**src/rtl/stack_controller.sv**
```systemverilog
// Hardware stack controller driving an external single-write, combinational-read stack RAM.
// Two-state control (RUN/FAULT) with sticky overflow/underflow flags cleared by error_clear.
`ifndef WIDTH
`define WIDTH 16
`endif

module stack_controller #(
    parameter int DEPTH = 4
) (
    input  logic              clock,
    input  logic              active_low_reset,
    input  logic              op_valid,
    input  logic [1:0]        op_code,
    input  logic [`WIDTH-1:0] push_data,
    output logic              op_ready,
    input  logic              error_clear,
    output logic [`WIDTH-1:0] top_data,
    output logic [DEPTH:0]    depth_count,
    output logic              empty,
    output logic              full,
    output logic              overflow,
    output logic              underflow,
    output logic [DEPTH-1:0]  mem_read_address,
    input  logic [`WIDTH-1:0] mem_read_data,
    output logic              mem_write_enable,
    output logic [DEPTH-1:0]  mem_write_address,
    output logic [`WIDTH-1:0] mem_write_data
);

    typedef enum logic {
        RUN,
        FAULT
    } state_e;

    typedef enum logic [1:0] {
        OP_NOP     = 2'b00,
        OP_PUSH    = 2'b01,
        OP_POP     = 2'b10,
        OP_REPLACE = 2'b11
    } op_e;

    localparam logic [DEPTH:0] CAPACITY = {1'b1, {DEPTH{1'b0}}};

    state_e           state_q, state_d;
    logic [DEPTH:0]   count_q, count_d;
    logic             overflow_q, overflow_d;
    logic             underflow_q, underflow_d;
    logic             write_en;
    logic [DEPTH-1:0] write_addr;
    logic [DEPTH-1:0] top_addr;
    logic             is_empty;
    logic             is_full;

    assign is_empty = (count_q == '0);
    assign is_full  = (count_q == CAPACITY);
    assign top_addr = count_q[DEPTH-1:0] - 1'b1;

    always_ff @(posedge clock or negedge active_low_reset) begin
        if (!active_low_reset) begin
            state_q     <= RUN;
            count_q     <= '0;
            overflow_q  <= 1'b0;
            underflow_q <= 1'b0;
        end else begin
            state_q     <= state_d;
            count_q     <= count_d;
            overflow_q  <= overflow_d;
            underflow_q <= underflow_d;
        end
    end

    // Illegal pushes/pops trap into FAULT without touching the stack contents.
    always_comb begin
        state_d     = state_q;
        count_d     = count_q;
        overflow_d  = overflow_q;
        underflow_d = underflow_q;
        write_en    = 1'b0;
        write_addr  = count_q[DEPTH-1:0];
        unique case (state_q)
            RUN: begin
                if (op_valid) begin
                    unique case (op_code)
                        OP_PUSH: begin
                            if (is_full) begin
                                overflow_d = 1'b1;
                                state_d    = FAULT;
                            end else begin
                                write_en = 1'b1;
                                count_d  = count_q + 1'b1;
                            end
                        end
                        OP_POP: begin
                            if (is_empty) begin
                                underflow_d = 1'b1;
                                state_d     = FAULT;
                            end else begin
                                count_d = count_q - 1'b1;
                            end
                        end
                        OP_REPLACE: begin
                            if (is_empty) begin
                                underflow_d = 1'b1;
                                state_d     = FAULT;
                            end else begin
                                write_en   = 1'b1;
                                write_addr = top_addr;
                            end
                        end
                        default: ;
                    endcase
                end
            end
            FAULT: begin
                if (error_clear) begin
                    state_d     = RUN;
                    overflow_d  = 1'b0;
                    underflow_d = 1'b0;
                end
            end
            default: state_d = RUN;
        endcase
    end

    // Reset is folded into the write strobe so an in-flight command never reaches the RAM.
    assign mem_write_enable  = write_en & active_low_reset;
    assign mem_write_address = write_addr;
    assign mem_write_data    = push_data;
    assign mem_read_address  = top_addr;

    assign op_ready    = (state_q == RUN);
    assign depth_count = count_q;
    assign empty       = is_empty;
    assign full        = is_full;
    assign overflow    = overflow_q;
    assign underflow   = underflow_q;
    assign top_data    = is_empty ? '0 : mem_read_data;

endmodule

```
**config.mk**
```make
export PLATFORM = asap7
export DESIGN_NAME = stack_controller
export DESIGN_NICKNAME = d
export VERILOG_FILES = /design/src/rtl/stack_controller.sv
export SDC_FILE = /design/constraint.sdc
export NUM_CORES = 1
export LEC_CHECK = 0
export ABC_AREA = 1
export BUFFER_PORTS_ARGS = -buffer_cell BUFx2_ASAP7_75t_R
export CORE_ASPECT_RATIO = 2
export CORE_MARGIN = 0.75
export CORE_UTILIZATION = 42
export CORNER = TC
export CTS_CLUSTER_DIAMETER = 10
export DETAILED_ROUTE_END_ITERATION = 16
export GPL_TIMING_DRIVEN = 1
export HOLD_SLACK_MARGIN = 10.0
export PLACE_DENSITY = 0.9
export SKIP_CTS_REPAIR_TIMING = 1
export SLEW_MARGIN = 20
export SYNTH_ARGS = -nofsm -noshare
export SYNTH_HDL_FRONTEND = slang
export SYNTH_SLANG_ARGS = --single-unit
```
**constraint.sdc**
```tcl
# times in ps, capacitances in fF
create_clock -name clock -period 300 [get_ports clock]
set_input_delay 15 -clock clock [delete_from_list [all_inputs] [get_ports clock]]
set_output_delay 15 -clock clock [all_outputs]
set_load 0.5 [all_outputs]
```
**asap7_excerpts/config.mk**
```make
# Some lines of asap7/config.mk
# A value set with ?= is a default, which the design's own settings replace.
export DONT_USE_CELLS          = *x1p*_ASAP7* *xp*_ASAP7*
export DONT_USE_CELLS          += SDF* ICG*
export IO_PLACER_H             ?= M4
export IO_PLACER_V             ?= M5
export MIN_ROUTING_LAYER       ?= M2
export MIN_CLK_ROUTING_LAYER   ?= M4
export MAX_ROUTING_LAYER       ?= M7
```
**asap7_excerpts/tech.lef**
```lef
# Some lines of asap7/lef/asap7_tech_1x_201209.lef
LAYER M1
  TYPE ROUTING ;
  DIRECTION VERTICAL ;
  PITCH 0.036 ;
  WIDTH 0.018 ;
END M1
LAYER M2
  TYPE ROUTING ;
  DIRECTION HORIZONTAL ;
  WIDTH 0.018 ;
  PITCH 0.045 0.036 ;
END M2
LAYER M3
  TYPE ROUTING ;
  DIRECTION VERTICAL ;
  PITCH 0.036 ;
  WIDTH 0.018 ;
END M3
LAYER M4
  TYPE ROUTING ;
  DIRECTION HORIZONTAL ;
  PITCH 0.048 ;
  WIDTH 0.024 ;
END M4
LAYER M5
  TYPE ROUTING ;
  DIRECTION VERTICAL ;
  PITCH 0.048 ;
  WIDTH 0.024 ;
END M5
LAYER M6
  TYPE ROUTING ;
  DIRECTION HORIZONTAL ;
  PITCH 0.064 ;
  WIDTH 0.032 ;
END M6
LAYER M7
  TYPE ROUTING ;
  DIRECTION VERTICAL ;
  PITCH 0.064 ;
  WIDTH 0.032 ;
  TYPE ROUTING ;
  DIRECTION VERTICAL ;
END M7
# Some lines of asap7/lef/asap7sc7p5t_28_R_1x_220121a.lef
SITE asap7sc7p5t
  CLASS CORE ;
  SIZE 0.054 BY 0.270 ;
END asap7sc7p5t
```
**asap7_excerpts/setRC.tcl**
```tcl
# Some lines of asap7/setRC.tcl
# Resistance in kohm and capacitance in fF, per um of wire. Final timing uses extracted values instead.
set_layer_rc -layer M2 -resistance 4.62311E-02 -capacitance 1.84542E-01
set_layer_rc -layer M3 -resistance 3.63251E-02 -capacitance 1.53955E-01
set_layer_rc -layer M4 -resistance 2.03083E-02 -capacitance 1.89434E-01
set_layer_rc -layer M5 -resistance 1.93005E-02 -capacitance 1.71593E-01
set_layer_rc -layer M6 -resistance 1.18619E-02 -capacitance 1.76146E-01
set_layer_rc -layer M7 -resistance 1.25311E-02 -capacitance 1.47030E-01
set_wire_rc -signal -resistance 3.23151E-02 -capacitance 1.73323E-01
set_wire_rc -clock -resistance 5.13971E-02 -capacitance 1.44549E-01
```
**asap7_excerpts/cells.lib**
```liberty
/* Excerpt of the cell library that the flow read, with its values unchanged. Cells: for some kinds
   of gate, the type with the most total area after synthesis of the first run. It also covers part
   of the worst setup path after layout of the first run. Some of that path's arcs have their delay
   table, with only the index points near the path's slews and loads. Units and nominal conditions,
   the same in each file, are given once. Other cells, attributes and tables are omitted. */
/* asap7/lib/NLDM/asap7sc7p5t_INVBUF_RVT_TT_nldm_220122.lib.gz */
library (asap7sc7p5t_INVBUF_RVT_TT_nldm_211120) {
  delay_model : table_lookup;
  capacitive_load_unit (1,ff);
  leakage_power_unit : "1pW";
  time_unit : "1ps";
  voltage_unit : "1V";
  nom_temperature : 25;
  nom_voltage : 0.7;
  operating_conditions (PVT_0P7V_25C) {
    process : 1;
    temperature : 25;
    voltage : 0.7;
  }
  lu_table_template (delay_template_7x7_x1) {
    variable_1 : input_net_transition;
    variable_2 : total_output_net_capacitance;
  }
  cell (BUFx2_ASAP7_75t_R) {
    area : 0.0729;
    pin (Y) {
      direction : output;
      function : "A";
      timing () {
        related_pin : "A";
        timing_sense : positive_unate;
        timing_type : combinational;
        cell_rise (delay_template_7x7_x1) {
          index_1 ("5, 10");
          index_2 ("1.44, 2.88, 5.76");
          values ( \
            "17.1391, 20.4947, 26.5415", \
            "18.9382, 22.2233, 28.3809" \
          );
        }
      }
    }
    pin (A) {
      direction : input;
      capacitance : 0.534279;
      rise_capacitance : 0.534279;
      fall_capacitance : 0.53423;
    }
  }
  cell (BUFx3_ASAP7_75t_R) {
    area : 0.08748;
    pin (Y) {
      direction : output;
      function : "A";
      timing () {
        related_pin : "A";
        timing_sense : positive_unate;
        timing_type : combinational;
        cell_rise (delay_template_7x7_x1) {
          index_1 ("40, 80, 160");
          index_2 ("5.76, 11.52");
          values ( \
            "32.3295, 40.228", \
            "39.5581, 47.4627", \
            "49.3642, 57.2867" \
          );
        }
      }
    }
    pin (A) {
      direction : input;
      capacitance : 0.62959;
      rise_capacitance : 0.62959;
      fall_capacitance : 0.629566;
    }
  }
}
/* asap7/lib/NLDM/asap7sc7p5t_OA_RVT_TT_nldm_211120.lib.gz */
library (asap7sc7p5t_OA_RVT_TT_nldm_211120) {
  cell (OAI21x1_ASAP7_75t_R) {
    area : 0.11664;
    leakage_power () {
      value : 140.085;
    }
    pin (Y) {
      direction : output;
      function : "(!A1 * !A2) + (!B)";
    }
    pin (A1) {
      direction : input;
      capacitance : 1.1124;
      rise_capacitance : 1.1124;
      fall_capacitance : 1.09705;
    }
    pin (A2) {
      direction : input;
      capacitance : 0.952497;
      rise_capacitance : 0.952497;
      fall_capacitance : 0.952422;
    }
    pin (B) {
      direction : input;
      capacitance : 1.25069;
      rise_capacitance : 1.24855;
      fall_capacitance : 1.25069;
    }
  }
}
/* asap7/lib/NLDM/asap7sc7p5t_SEQ_RVT_TT_nldm_220123.lib */
library (asap7sc7p5t_SEQ_RVT_TT_nldm_220123) {
  lu_table_template (delay_template_7x7) {
    variable_1 : input_net_transition;
    variable_2 : total_output_net_capacitance;
  }
  cell (DFFASRHQNx1_ASAP7_75t_R) {
    area : 0.37908;
    leakage_power () {
      value : 288.555;
    }
    pin (QN) {
      direction : output;
      function : "IQN";
      timing () {
        related_pin : "CLK";
        timing_sense : non_unate;
        timing_type : rising_edge;
        cell_fall (delay_template_7x7) {
          index_1 ("5, 10, 20, 40");
          index_2 ("2.88, 5.76");
          values ( \
            "67.2161, 80.6453", \
            "68.9454, 82.3745", \
            "72.3062, 85.7377", \
            "77.9739, 91.4094" \
          );
        }
      }
    }
    pin (CLK) {
      direction : input;
      capacitance : 0.462899;
      rise_capacitance : 0.462899;
      fall_capacitance : 0.461096;
    }
    pin (D) {
      direction : input;
      capacitance : 0.561679;
      rise_capacitance : 0.561679;
      fall_capacitance : 0.558755;
    }
    pin (RESETN) {
      direction : input;
      capacitance : 0.73979;
      rise_capacitance : 0.73979;
      fall_capacitance : 0.737324;
    }
    pin (SETN) {
      direction : input;
      capacitance : 1.07945;
      rise_capacitance : 1.07724;
      fall_capacitance : 1.07945;
    }
    ff (IQN,IQNN) {
      clear : "!SETN";
      clocked_on : "CLK";
      next_state : "!D";
      preset : "!RESETN";
    }
  }
}
/* asap7/lib/NLDM/asap7sc7p5t_SIMPLE_RVT_TT_nldm_211120.lib.gz */
library (asap7sc7p5t_SIMPLE_RVT_TT_nldm_211120) {
  lu_table_template (delay_template_7x7_x1) {
    variable_1 : input_net_transition;
    variable_2 : total_output_net_capacitance;
  }
  cell (AND2x2_ASAP7_75t_R) {
    area : 0.08748;
    leakage_power () {
      value : 149.786;
    }
    pin (Y) {
      direction : output;
      function : "(A * B)";
      timing () {
        related_pin : "B";
        timing_sense : positive_unate;
        timing_type : combinational;
        cell_rise (delay_template_7x7_x1) {
          index_1 ("10, 20, 40");
          index_2 ("1.44, 2.88");
          values ( \
            "21.042, 24.6474", \
            "24.0901, 27.6689", \
            "29.1856, 32.8519" \
          );
        }
      }
    }
    pin (A) {
      direction : input;
      capacitance : 0.483326;
      rise_capacitance : 0.483326;
      fall_capacitance : 0.470103;
    }
    pin (B) {
      direction : input;
      capacitance : 0.526322;
      rise_capacitance : 0.526025;
      fall_capacitance : 0.526322;
    }
  }
  cell (NAND2x2_ASAP7_75t_R) {
    area : 0.1458;
    pin (Y) {
      direction : output;
      function : "(!A) + (!B)";
      timing () {
        related_pin : "A";
        timing_sense : negative_unate;
        timing_type : combinational;
        cell_rise (delay_template_7x7_x1) {
          index_1 ("20, 40, 80");
          index_2 ("2.88, 5.76, 11.52");
          values ( \
            "18.69, 24.5359, 36.0475", \
            "25.2834, 32.0861, 43.7188", \
            "34.6813, 43.8463, 58.3173" \
          );
        }
      }
    }
    pin (A) {
      direction : input;
      capacitance : 1.92205;
      rise_capacitance : 1.92205;
      fall_capacitance : 1.84754;
    }
    pin (B) {
      direction : input;
      capacitance : 2.03952;
      rise_capacitance : 2.03814;
      fall_capacitance : 2.03952;
    }
  }
  cell (NOR2x1_ASAP7_75t_R) {
    area : 0.08748;
    pin (Y) {
      direction : output;
      function : "(!A * !B)";
      timing () {
        related_pin : "A";
        timing_sense : negative_unate;
        timing_type : combinational;
        cell_fall (delay_template_7x7_x1) {
          index_1 ("20, 40, 80");
          index_2 ("2.88, 5.76");
          values ( \
            "21.2972, 30.6636", \
            "28.065, 37.7846", \
            "37.7984, 50.833" \
          );
        }
      }
    }
    pin (A) {
      direction : input;
      capacitance : 1.00136;
      rise_capacitance : 0.963743;
      fall_capacitance : 1.00136;
    }
    pin (B) {
      direction : input;
      capacitance : 1.01718;
      rise_capacitance : 1.01718;
      fall_capacitance : 1.01471;
    }
  }
}
```
The excerpt's cells in the synthesized netlist of the first run
Instances and area
  DFFASRHQNx1: count 8, area of all instances 3.033 um2
  AND2x2: count 19, area of all instances 1.662 um2
  OAI21x1: count 11, area of all instances 1.283 um2
  BUFx2: count 16, area of all instances 1.166 um2
  NAND2x2: count 4, area of all instances 0.583 um2
  NOR2x1: count 5, area of all instances 0.437 um2
  BUFx3: count 1, area of all instances 0.087 um2
  other types (20): count 60, area of all instances 6.357 um2
  all cells: count 124, area of all instances 14.609 um2

Worst setup path after layout of the first run, arc by arc
Extracted parasitics: loads include the wires, and delays are computed at the effective capacitance, not at the whole load.
Launch
  path type: register -> output
  clock arrival at the launching flip-flop: 36.0 ps
Arc by arc
  DFFASRHQNx1: arc CLK -> QN, edge in and out rise -> fall, input wire delay 0.0 ps, input transition 13.7 ps, output load 4.20 fF, cell delay 76.0 ps
  NAND2x2: arc A -> Y, edge in and out fall -> rise, input wire delay 0.6 ps, input transition 48.9 ps, output load 4.85 fF, cell delay 32.2 ps
  NOR2x1: arc A -> Y, edge in and out rise -> fall, input wire delay 0.6 ps, input transition 36.6 ps, output load 3.10 fF, cell delay 27.5 ps
  NAND2x2: arc A -> Y, edge in and out fall -> rise, input wire delay 0.3 ps, input transition 31.2 ps, output load 6.98 fF, cell delay 30.9 ps
  BUFx3: arc A -> Y, edge in and out rise -> rise, input wire delay 0.3 ps, input transition 46.1 ps, output load 6.15 fF, cell delay 33.6 ps
  AND2x2: arc B -> Y, edge in and out rise -> rise, input wire delay 0.8 ps, input transition 23.7 ps, output load 0.64 fF, cell delay 23.0 ps
  BUFx2: arc A -> Y, edge in and out rise -> rise, input wire delay 0.0 ps, input transition 8.5 ps, output load 0.73 fF, cell delay 16.8 ps
End of the path
  arrival: 278.9 ps
  required time: 285.0 ps
  path slack: 6.1 ps

==> results of run 1 <==
cells in the mapped netlist, types with 2 or more instances:
library cell / n
XOR2x2: 6
DFFASRHQNx1: 8
BUFx6f: 2
NAND2x1: 8
OAI22x1: 3
OAI21x1: 11
AND2x2: 19
BUFx2: 16
NAND3x1: 3
NOR2x1: 5
OR3x1: 2
NOR3x1: 2
AO32x1: 2
NAND2x2: 4
INVx2: 4
AOI21x1: 5
INVx1: 14
cells by family after synthesis:
| family | count (synthesis) | synth area share [%] |
|---|---|---|
| AO/OA/AOI/OAI | 23 | 19.36 |
| AND/OR/NAND/NOR | 45 | 31.44 |
| flip-flops | 8 | 20.76 |
| adder cells (fa/ha/maj) | 1 | 1.397 |
| buffers and inverters | 39 | 18.96 |
| XOR/XNOR | 7 | 7.784 |
| other | 1 | 0.2994 |
metal layers:
metal  global-route usage, %  part of all wire (%)  vias to the layer above
M1                         -                     -                      479
M2                     10.71                    23                      579
M3                     14.40                    55                       73
M4                     2.010                    12                       51
M5                     5.159                   9.5                        8
M6                    0.5398                     0                        0
M7                         0                     0                        -
state kept, by name, indices dropped and copies added, names as in the netlist:
| signal | count |
|---|---|
| depth_count | 5 |
| underflow | 1 |
| state_q | 1 |
| overflow | 1 |
metrics by stage:
stage | worst slack, ps | instance area [um2] | hold slack, ps | cells | total power, mW
6_report | 6.146 | 20.25 | 20.92 | 243 | 0.3686
5_1_grt | -1.649 | 20.25 | 21.10 | 243 | 0.3865
4_1_cts | -14.88 | 19.39 | -24.98 | 233 | 0.3563
3_5_place_dp | 26.53 | 19.17 | 16.57 | 230 | 0.3363
3_3_place_gp | 32.78 | 19.17 | 16.37 | 230 | 0.3344
2_1_floorplan | 43.74 | 14.92 | -6.163 | 131 | 0.2744
path summary, 6_finish.rpt:
kind / slack [ps] / endpoint / cells after the start
min reg2reg: 68 / overflow$_DFFE_PN0P_ / 2
max reg2reg: 37 / depth_count[4]$_DFFE_PN0P_ / 8
max in group asynchronous: 259 / depth_count[1]$_DFFE_PN0P_ / 4
max: 6 / top_data[3] / 6
min: 21 / state_q$_DFF_PN0_ / 4
min in group asynchronous: 26 / depth_count[4]$_DFFE_PN0P_ / 4
worst max-delay path, stage by stage (launching register included):
cell and delay, ps:
DFFASRHQNx1 76, NAND2x2 32, NOR2x1 28, NAND2x2 31, BUFx3 34, AND2x2 23
BUFx2 17
where the power goes:
group / switching (mW) / internal (mW) / leakage [nW]
sequential: 0.0169 / 0.0499 / 1.31
clock: 0.00933 / 0.0102 / 0.205
combinational: 0.136 / 0.147 / 12.9
final cells by class:
class | instances | area (um2) | area share [%]
Tie cell | 8 | 0.3499 | 1.728
Timing Repair Buffer | 70 | 5.234 | 25.85
Tap cell | 60 | 1.750 | 8.639
Sequential cell | 8 | 3.033 | 14.97
Multi-Input combinational cell | 76 | 8.821 | 43.56
Clock buffer | 3 | 0.2187 | 1.080
Inverter | 18 | 0.8456 | 4.176
==> impl_metrics.ini, run 1 <==
[run_status]
outcome = complete, no violations

[timing]
tightestPinTransition_ps = 66.63
slew_viol_final = 0
setup_viol = 0
max_freq_ghz = 3.403
relSlewSlack_pct = 79.18
tns_ps = 0
hold_viol = 0
post-route-period-util_pct = 97.95
skew_ps = 2.040
fin_crit_ps = 293.9

[worst_setup_path]
critPathLaunchType = register
crit_start = depth_count[0]$_DFFE_PN0P_
cp_data_required_time_ps = 285
critPathArrivalTime_ps = 279
r2r_start = depth_count[1]$_DFFE_PN0P_
cp-end-kind = primary output
path_max_fanout = 10
crit_type = reg2out

[placed_design]
place.port_buffers = 56
place.gp.congestion = 0.4759
place_hpwl_um = 274.9

[cells_and_area]
post-route-util_pct = 60.13
layout.nets = 224
drive_gt1_share_pct = 59.56
diodes = 0
final_common_cell = BUFx2
final_cell_mix = 64 x BUFx2, 19 x AND2x2, 14 x INVx1, 11 x OAI21x1, 9 x BUFx3
area_growth_pct = 38.62
n_fill_cell = 169

[floorplan]
core_um2 = 33.68
ios = 89
start_util_pct = 43.38
rows = 30
die_w_um = 5.670
die_h_um = 9.840
die_area_um2 = 55.79

[global_routing]
grt_pass1_vias = 1105
grt_max_degree = 20
grt_overflow = 0
grt_pass1_wl_um = 465
grt_util_all_layers_pct = 6.759

[min_path]
min-delay-start = error_clear
hold_path.class = in2reg

[logic_synthesis]
synth_largest_area_cell = DFFASRHQNx1
synth_area_um2 = 14.61
ys.flop_type = DFFASRHQNx1
ys_seq_elements = 8
synth_top_area_share_pct = 20.76
synth_seq_area_share_pct = 20.76
synth_cell_types = 27
syn_inst = 124
yosysWarnings = 1
async_flop_share_pct = 100.0
ys_top_cells_by_area = DFFASRHQNx1 21%, AND2x2 11%, OAI21x1 8.8%
avgSynthCellArea_um2 = 0.1178

[cts]
cts_buffers = 3
cts_tree = done
clock_latency_ps = 36
htreeDepth = 1
path_clk_slew_ps = 14
clock_sinks = 8
clockRootBuffer = BUFx2
max-clock-path-buffers = 2

[route]
vias = 1190
routedWlPerCell_um = 1.296
ant_nets = 0
wl_m2_um = 73
dr.pass1.iters = 3
drc = 0
viasPerCell = 4.897
wl_um = 315
first_iter_violations = 37
m3WireLength_um = 173
dr_wl_m4_um = 37

[run]
maxCapViolCount = 0

[power]
ir_drop_v = 0.006143
p_per_area_nw_per_um2 = 18200
p_leak_nw = 14.40
(Power assumes the default switching activity.)
==> run 2, diff against run 1 <==
ABC_AREA = unset   (was 1)
CORE_UTILIZATION = 40   (was 42)
PLACE_DENSITY = 0.89   (was 0.9)
==> impl_metrics.ini, run 2 <==
[run_status]
outcome = complete, no violations

[logic_synthesis]
syn_inst = 114
synth_cell_types = 28
synth_most_common_cell = BUFx2
synth_area_um2 = 13.18
synth_largest_area_cell = DFFASRHQNx1
avgSynthCellArea_um2 = 0.1156
yosysWarnings = 1
ys_top_cells_by_count = 21 x BUFx2, 20 x AND2x2, 12 x INVx1, 8 x DFFASRHQNx1
ys_seq_elements = 8
ys.flop_type = DFFASRHQNx1
synth_seq_area_share_pct = 23.01
ys_top_cells_by_area = DFFASRHQNx1 23%, AND2x2 13%, BUFx2 12%
synth_top_area_share_pct = 23.01
async_flop_share_pct = 100.0

[floorplan]
ios = 89
rows = 29
die_w_um = 5.558
die_area_um2 = 53.45
start_util_pct = 41.56
core_um2 = 31.71
die_h_um = 9.616

[route]
wl_m2_um = 86
first_iter_violations = 6
viasPerCell = 5.152
m3WireLength_um = 148
highest_layer = M6
drc = 0
routedWlPerCell_um = 1.362
vias = 1154
dr_wl_m4_um = 51
wl_um = 305
ant_nets = 0
dr.pass1.iters = 4

[timing]
post-route-period-util_pct = 95.70
relSlewSlack_pct = 73.84
tightestPinTransition_ps = 83.72
setup_slack_ps = 12.89
fin_crit_ps = 287.1
hold_viol = 0
worst_hold_slack_ps = 10.76
setup_viol = 0
tns_ps = 0
skew_ps = 2.676
slew_viol_final = 0
grt_setup_unrepaired = no
max_freq_ghz = 3.483

[placed_design]
place.gp.congestion = 0.5304
place_ws_ps = 39.11
place.port_buffers = 56
place_hpwl_um = 262.1

[cells_and_area]
post-route-util_pct = 58.30
final_common_cell = BUFx2
largest_reg_flops = 5
n_fill_cell = 181
area_growth_pct = 40.27
final_cell_mix = 62 x BUFx2, 20 x AND2x2, 12 x INVx1, 8 x DFFASRHQNx1, 8 x TIEHIx1
layout.nets = 207
drive_gt1_share_pct = 63.86
diodes = 0

[global_routing]
grt_pass1_wl_um = 469
grt_pass1_vias = 1137
grt_overflow = 0
grt_util_all_layers_pct = 7.219
grt_max_degree = 20

[min_path]
hold_path.class = in2reg
hold_path_depth = 3

[power]
p_per_area_nw_per_um2 = 15370
power_uw = 284.1
p_leak_nw = 13.57
ir_drop_v = 0.003947

[cts]
clock_sinks = 8
cts_tree = done
clock_latency_ps = 38
htreeDepth = 1
cts_buffers = 3
max-clock-path-buffers = 2
clockRootBuffer = BUFx2
path_clk_slew_ps = 15

[worst_setup_path]
critPathArrivalTime_ps = 272
crit_type = reg2out
path_max_fanout = 9
critPathLaunchType = register
cp_data_required_time_ps = 285
r2r_cells = 6
cp-end-kind = primary output

[run]
maxCapViolCount = 0
-- run 2: area by class of cell --
class                   instances  area (um2)  area share, %
repair buffers                 65       4.826          26.10
multi-input cells              69       7.771          42.03
flip-flops and latches          8       3.033          16.40
well taps                      58       1.691          9.148
clock buffers                   3      0.2187          1.183
inverters                      13      0.5978          3.233
tie cells                       8      0.3499          1.893
-- run 2: metal layers --
| layer | vias up | global-route usage (%) |
|---|---|---|
| M6 | 0 | 1.379 |
| M3 | 97 | 15.60 |
| M7 | - | 0 |
| M5 | 12 | 3.731 |
| M1 | 439 | - |
| M4 | 26 | 3.439 |
| M2 | 580 | 11.54 |
-- run 2: final timing paths --
check | end | startpoint | slack [ps]
worst max register to register | depth_count[4]$_DFFE_PN0P_ | depth_count[1]$_DFFE_PN0P_ | 45
max in group asynchronous | state_q$_DFF_PN0_ | active_low_reset | 259
min in group asynchronous | depth_count[3]$_DFFE_PN0P_ | active_low_reset | 23
worst min register to register | underflow$_DFFE_PN0P_ | underflow$_DFFE_PN0P_ | 76
worst max-delay path | mem_write_address[1] | state_q$_DFF_PN0_ | 13
worst min-delay path | underflow$_DFFE_PN0P_ | error_clear | 11
-- run 2: logic make-up after synthesis --
kind of cell | count (synthesis) | share of synthesized area (%)
xor+xnor | 7 | 8.960
simple gates | 43 | 30.53
other cells | 1 | 0.3319
buf+inv | 36 | 17.70
compound gates | 18 | 17.92
flops | 8 | 23.01
fa+ha+maj | 1 | 1.549
-- run 2: stage by stage --
stage / instance area [um2] / std cells
6_report: 18.49 / 224
5_1_grt: 18.49 / 224
4_1_cts: 18.27 / 221
3_5_place_dp: 18.05 / 218
3_3_place_gp: 18.05 / 218
2_1_floorplan: 13.49 / 121
-- run 2: critical path, cell delays in order (launching register included) --
cell	delay [ps]
DFFASRHQNx1	90
AND4x1	55
INVx1	21
OA21x2	27
AO21x1	21
BUFx2	18
-- run 2: where the power goes --
group	switching, mW	total [mW]	internal (mW)
Clock	0.0109	0.0212	0.0102
Sequential	0.0106	0.0609	0.0504
Combinational	0.0855	0.202	0.117
==> run 3, diff against run 2 <==
--- a/constraint.sdc
+++ b/constraint.sdc
@@ -4,2 +4,2 @@
 set_output_delay 15 -clock clock [all_outputs]
-set_load 0.5 [all_outputs]
+set_load 10 [all_outputs]
==> impl_metrics.ini, run 3 (same netlist as run 2, synthesis figures left out) <==
[global_routing]
grt_pass1_wl_um = 528
grt_overflow = 0
grt_util_all_layers_pct = 8.023
grt_max_degree = 20
grt_pass1_vias = 1168

[cells_and_area]
n_fill_cell = 172
diodes = 0
fin_area_um2 = 19.27
largest_reg_flops = 5
post-route-util_pct = 60.78
final_cell_mix = 61 x BUFx2, 11 x INVx1, 10 x AND2x2, 10 x AND2x4
layout.nets = 208
final_common_cell = BUFx2
final_cell_count_no_fill = 225
drive_gt1_share_pct = 65.87
area_growth_pct = 46.24

[min_path]
hold_path_depth = 3
hold_path.class = in2reg
whs_endpoint = underflow$_DFFE_PN0P_
min-delay-start = error_clear

[timing]
skew_ps = 2.614
max_freq_ghz = 3.458
fin_crit_ps = 289.2
hold_viol = 0
setup_viol = 0
relSlewSlack_pct = 67.32
tightestPinTransition_ps = 104.6
grt_setup_unrepaired = no
post-route-period-util_pct = 96.39
slew_viol_final = 0

[placed_design]
place_hpwl_um = 286.8
place.gp.congestion = 0.5640
place_area_um2 = 18.74
place.port_buffers = 56
place_inst = 218

[floorplan]
die_w_um = 5.558
die_area_um2 = 53.45
die_h_um = 9.616
core_um2 = 31.71
ios = 89
rows = 29
start_util_pct = 41.56

[cts]
clockRootBuffer = BUFx2
htreeDepth = 1
clock_sinks = 8
path_clk_slew_ps = 16
max-clock-path-buffers = 2
clock_latency_ps = 38
cts_tree = done
cts_buffers = 3

[run]
maxCapViolCount = 0

[power]
power.internal_uw = 187.4
p_leak_nw = 14.68
p_per_area_nw_per_um2 = 24530
clkPwrFrac_pct = 4.5
power_uw = 472.8
switching_share_pct = 60.36
ir_drop_v = 0.008103
power_frac_comb_pct = 82.9
net-switching-power_uw = 285.4
power.share.sequential_pct = 12.7

[route]
first_iter_violations = 17
ant_nets = 0
routedWlPerCell_um = 1.511
viasPerCell = 5.400
drc = 0
vias = 1215
wl_um = 340
dr.pass1.iters = 2

[worst_setup_path]
worstReg2RegEnd = depth_count[0]$_DFFE_PN0P_
cp_data_required_time_ps = 285
rrSetupSlack_ps = 29
r2r_start = depth_count[1]$_DFFE_PN0P_
crit_type = reg2out
r2r_cells = 6
critPathLaunchType = register
critPathArrivalTime_ps = 274
crit_start = depth_count[1]$_DFFE_PN0P_
cp-end-kind = primary output
path_max_fanout = 3

[run_status]
outcome = complete, no violations
==> run 3: cell types whose count changed in the layout (fill, tap and decap cells not counted), sizes merged <==
cell   delta
NAND2     +1
==> run 3: through the flow <==
step	hold WS, ps	worst slack (ps)	setup TNS, ps
4_1_cts	-25.83	-21.19	-70.09
3_3_place_gp	16.93	25.97	0
6_report	11.38	10.82	0
5_1_grt	10.75	4.791	0
2_1_floorplan	-6.163	-27.28	-201.5
3_5_place_dp	17.27	23.09	0
==> run 3: worst max-delay path: stages (launching register included) <==
cell         delay (ps)
DFFASRHQNx1          63
BUFx3                24
BUFx3                19
AND2x2               22
XNOR2x2              36
AND3x1               17
AO21x2               24
BUFx3                28
==> run 3: power by group through the flow <==
stage | sequential, mW | clock (mW) | combinational [mW]
finish | 0.0600 | 0.0211 | 0.392
global route | 0.0605 | 0.0228 | 0.404
CTS | 0.0600 | 0.0211 | 0.388
detailed placement | 0.0607 | 0 | 0.387
global placement | 0.0605 | 0 | 0.384
floorplan | 0.0719 | 0 | 0.319
==> run 3: cell type report <==
| class | instances | area [um2] | area share (%) |
|---|---|---|---|
| Multi-Input combinational cell | 70 | 8.486 | 44.02 |
| Timing Repair Buffer | 65 | 4.841 | 25.11 |
| Sequential cell | 8 | 3.033 | 15.73 |
| Tap cell | 58 | 1.691 | 8.775 |
| Inverter | 13 | 0.6561 | 3.404 |
| Tie cell | 8 | 0.3499 | 1.815 |
| Clock buffer | 3 | 0.2187 | 1.135 |
==> run 3: per-layer routing <==
| layer | global-route usage [%] | up-vias | wire [um] |
|---|---|---|---|
| M7 | 0 | - | 0 |
| M6 | 0.8276 | 0 | 2 |
| M5 | 3.151 | 12 | 18 |
| M4 | 2.666 | 43 | 48 |
| M3 | 19.13 | 108 | 187 |
| M2 | 12.90 | 609 | 84 |
| M1 | - | 443 | - |
==> run 3: worst max path at each step <==
| stage | to | slack [ps] | cells after the start |
|---|---|---|---|
| 2_1_floorplan | depth_count[0]$_DFFE_PN0P_ | -27 | 7 |
| 3_3_place_gp | mem_write_address[1] | 26 | 6 |
| 3_5_place_dp | mem_write_address[1] | 23 | 6 |
| 4_1_cts | mem_write_address[1] | -21 | 6 |
| 5_1_grt | mem_write_address[2] | 5 | 7 |
| 6_report | mem_write_address[2] | 11 | 7 |
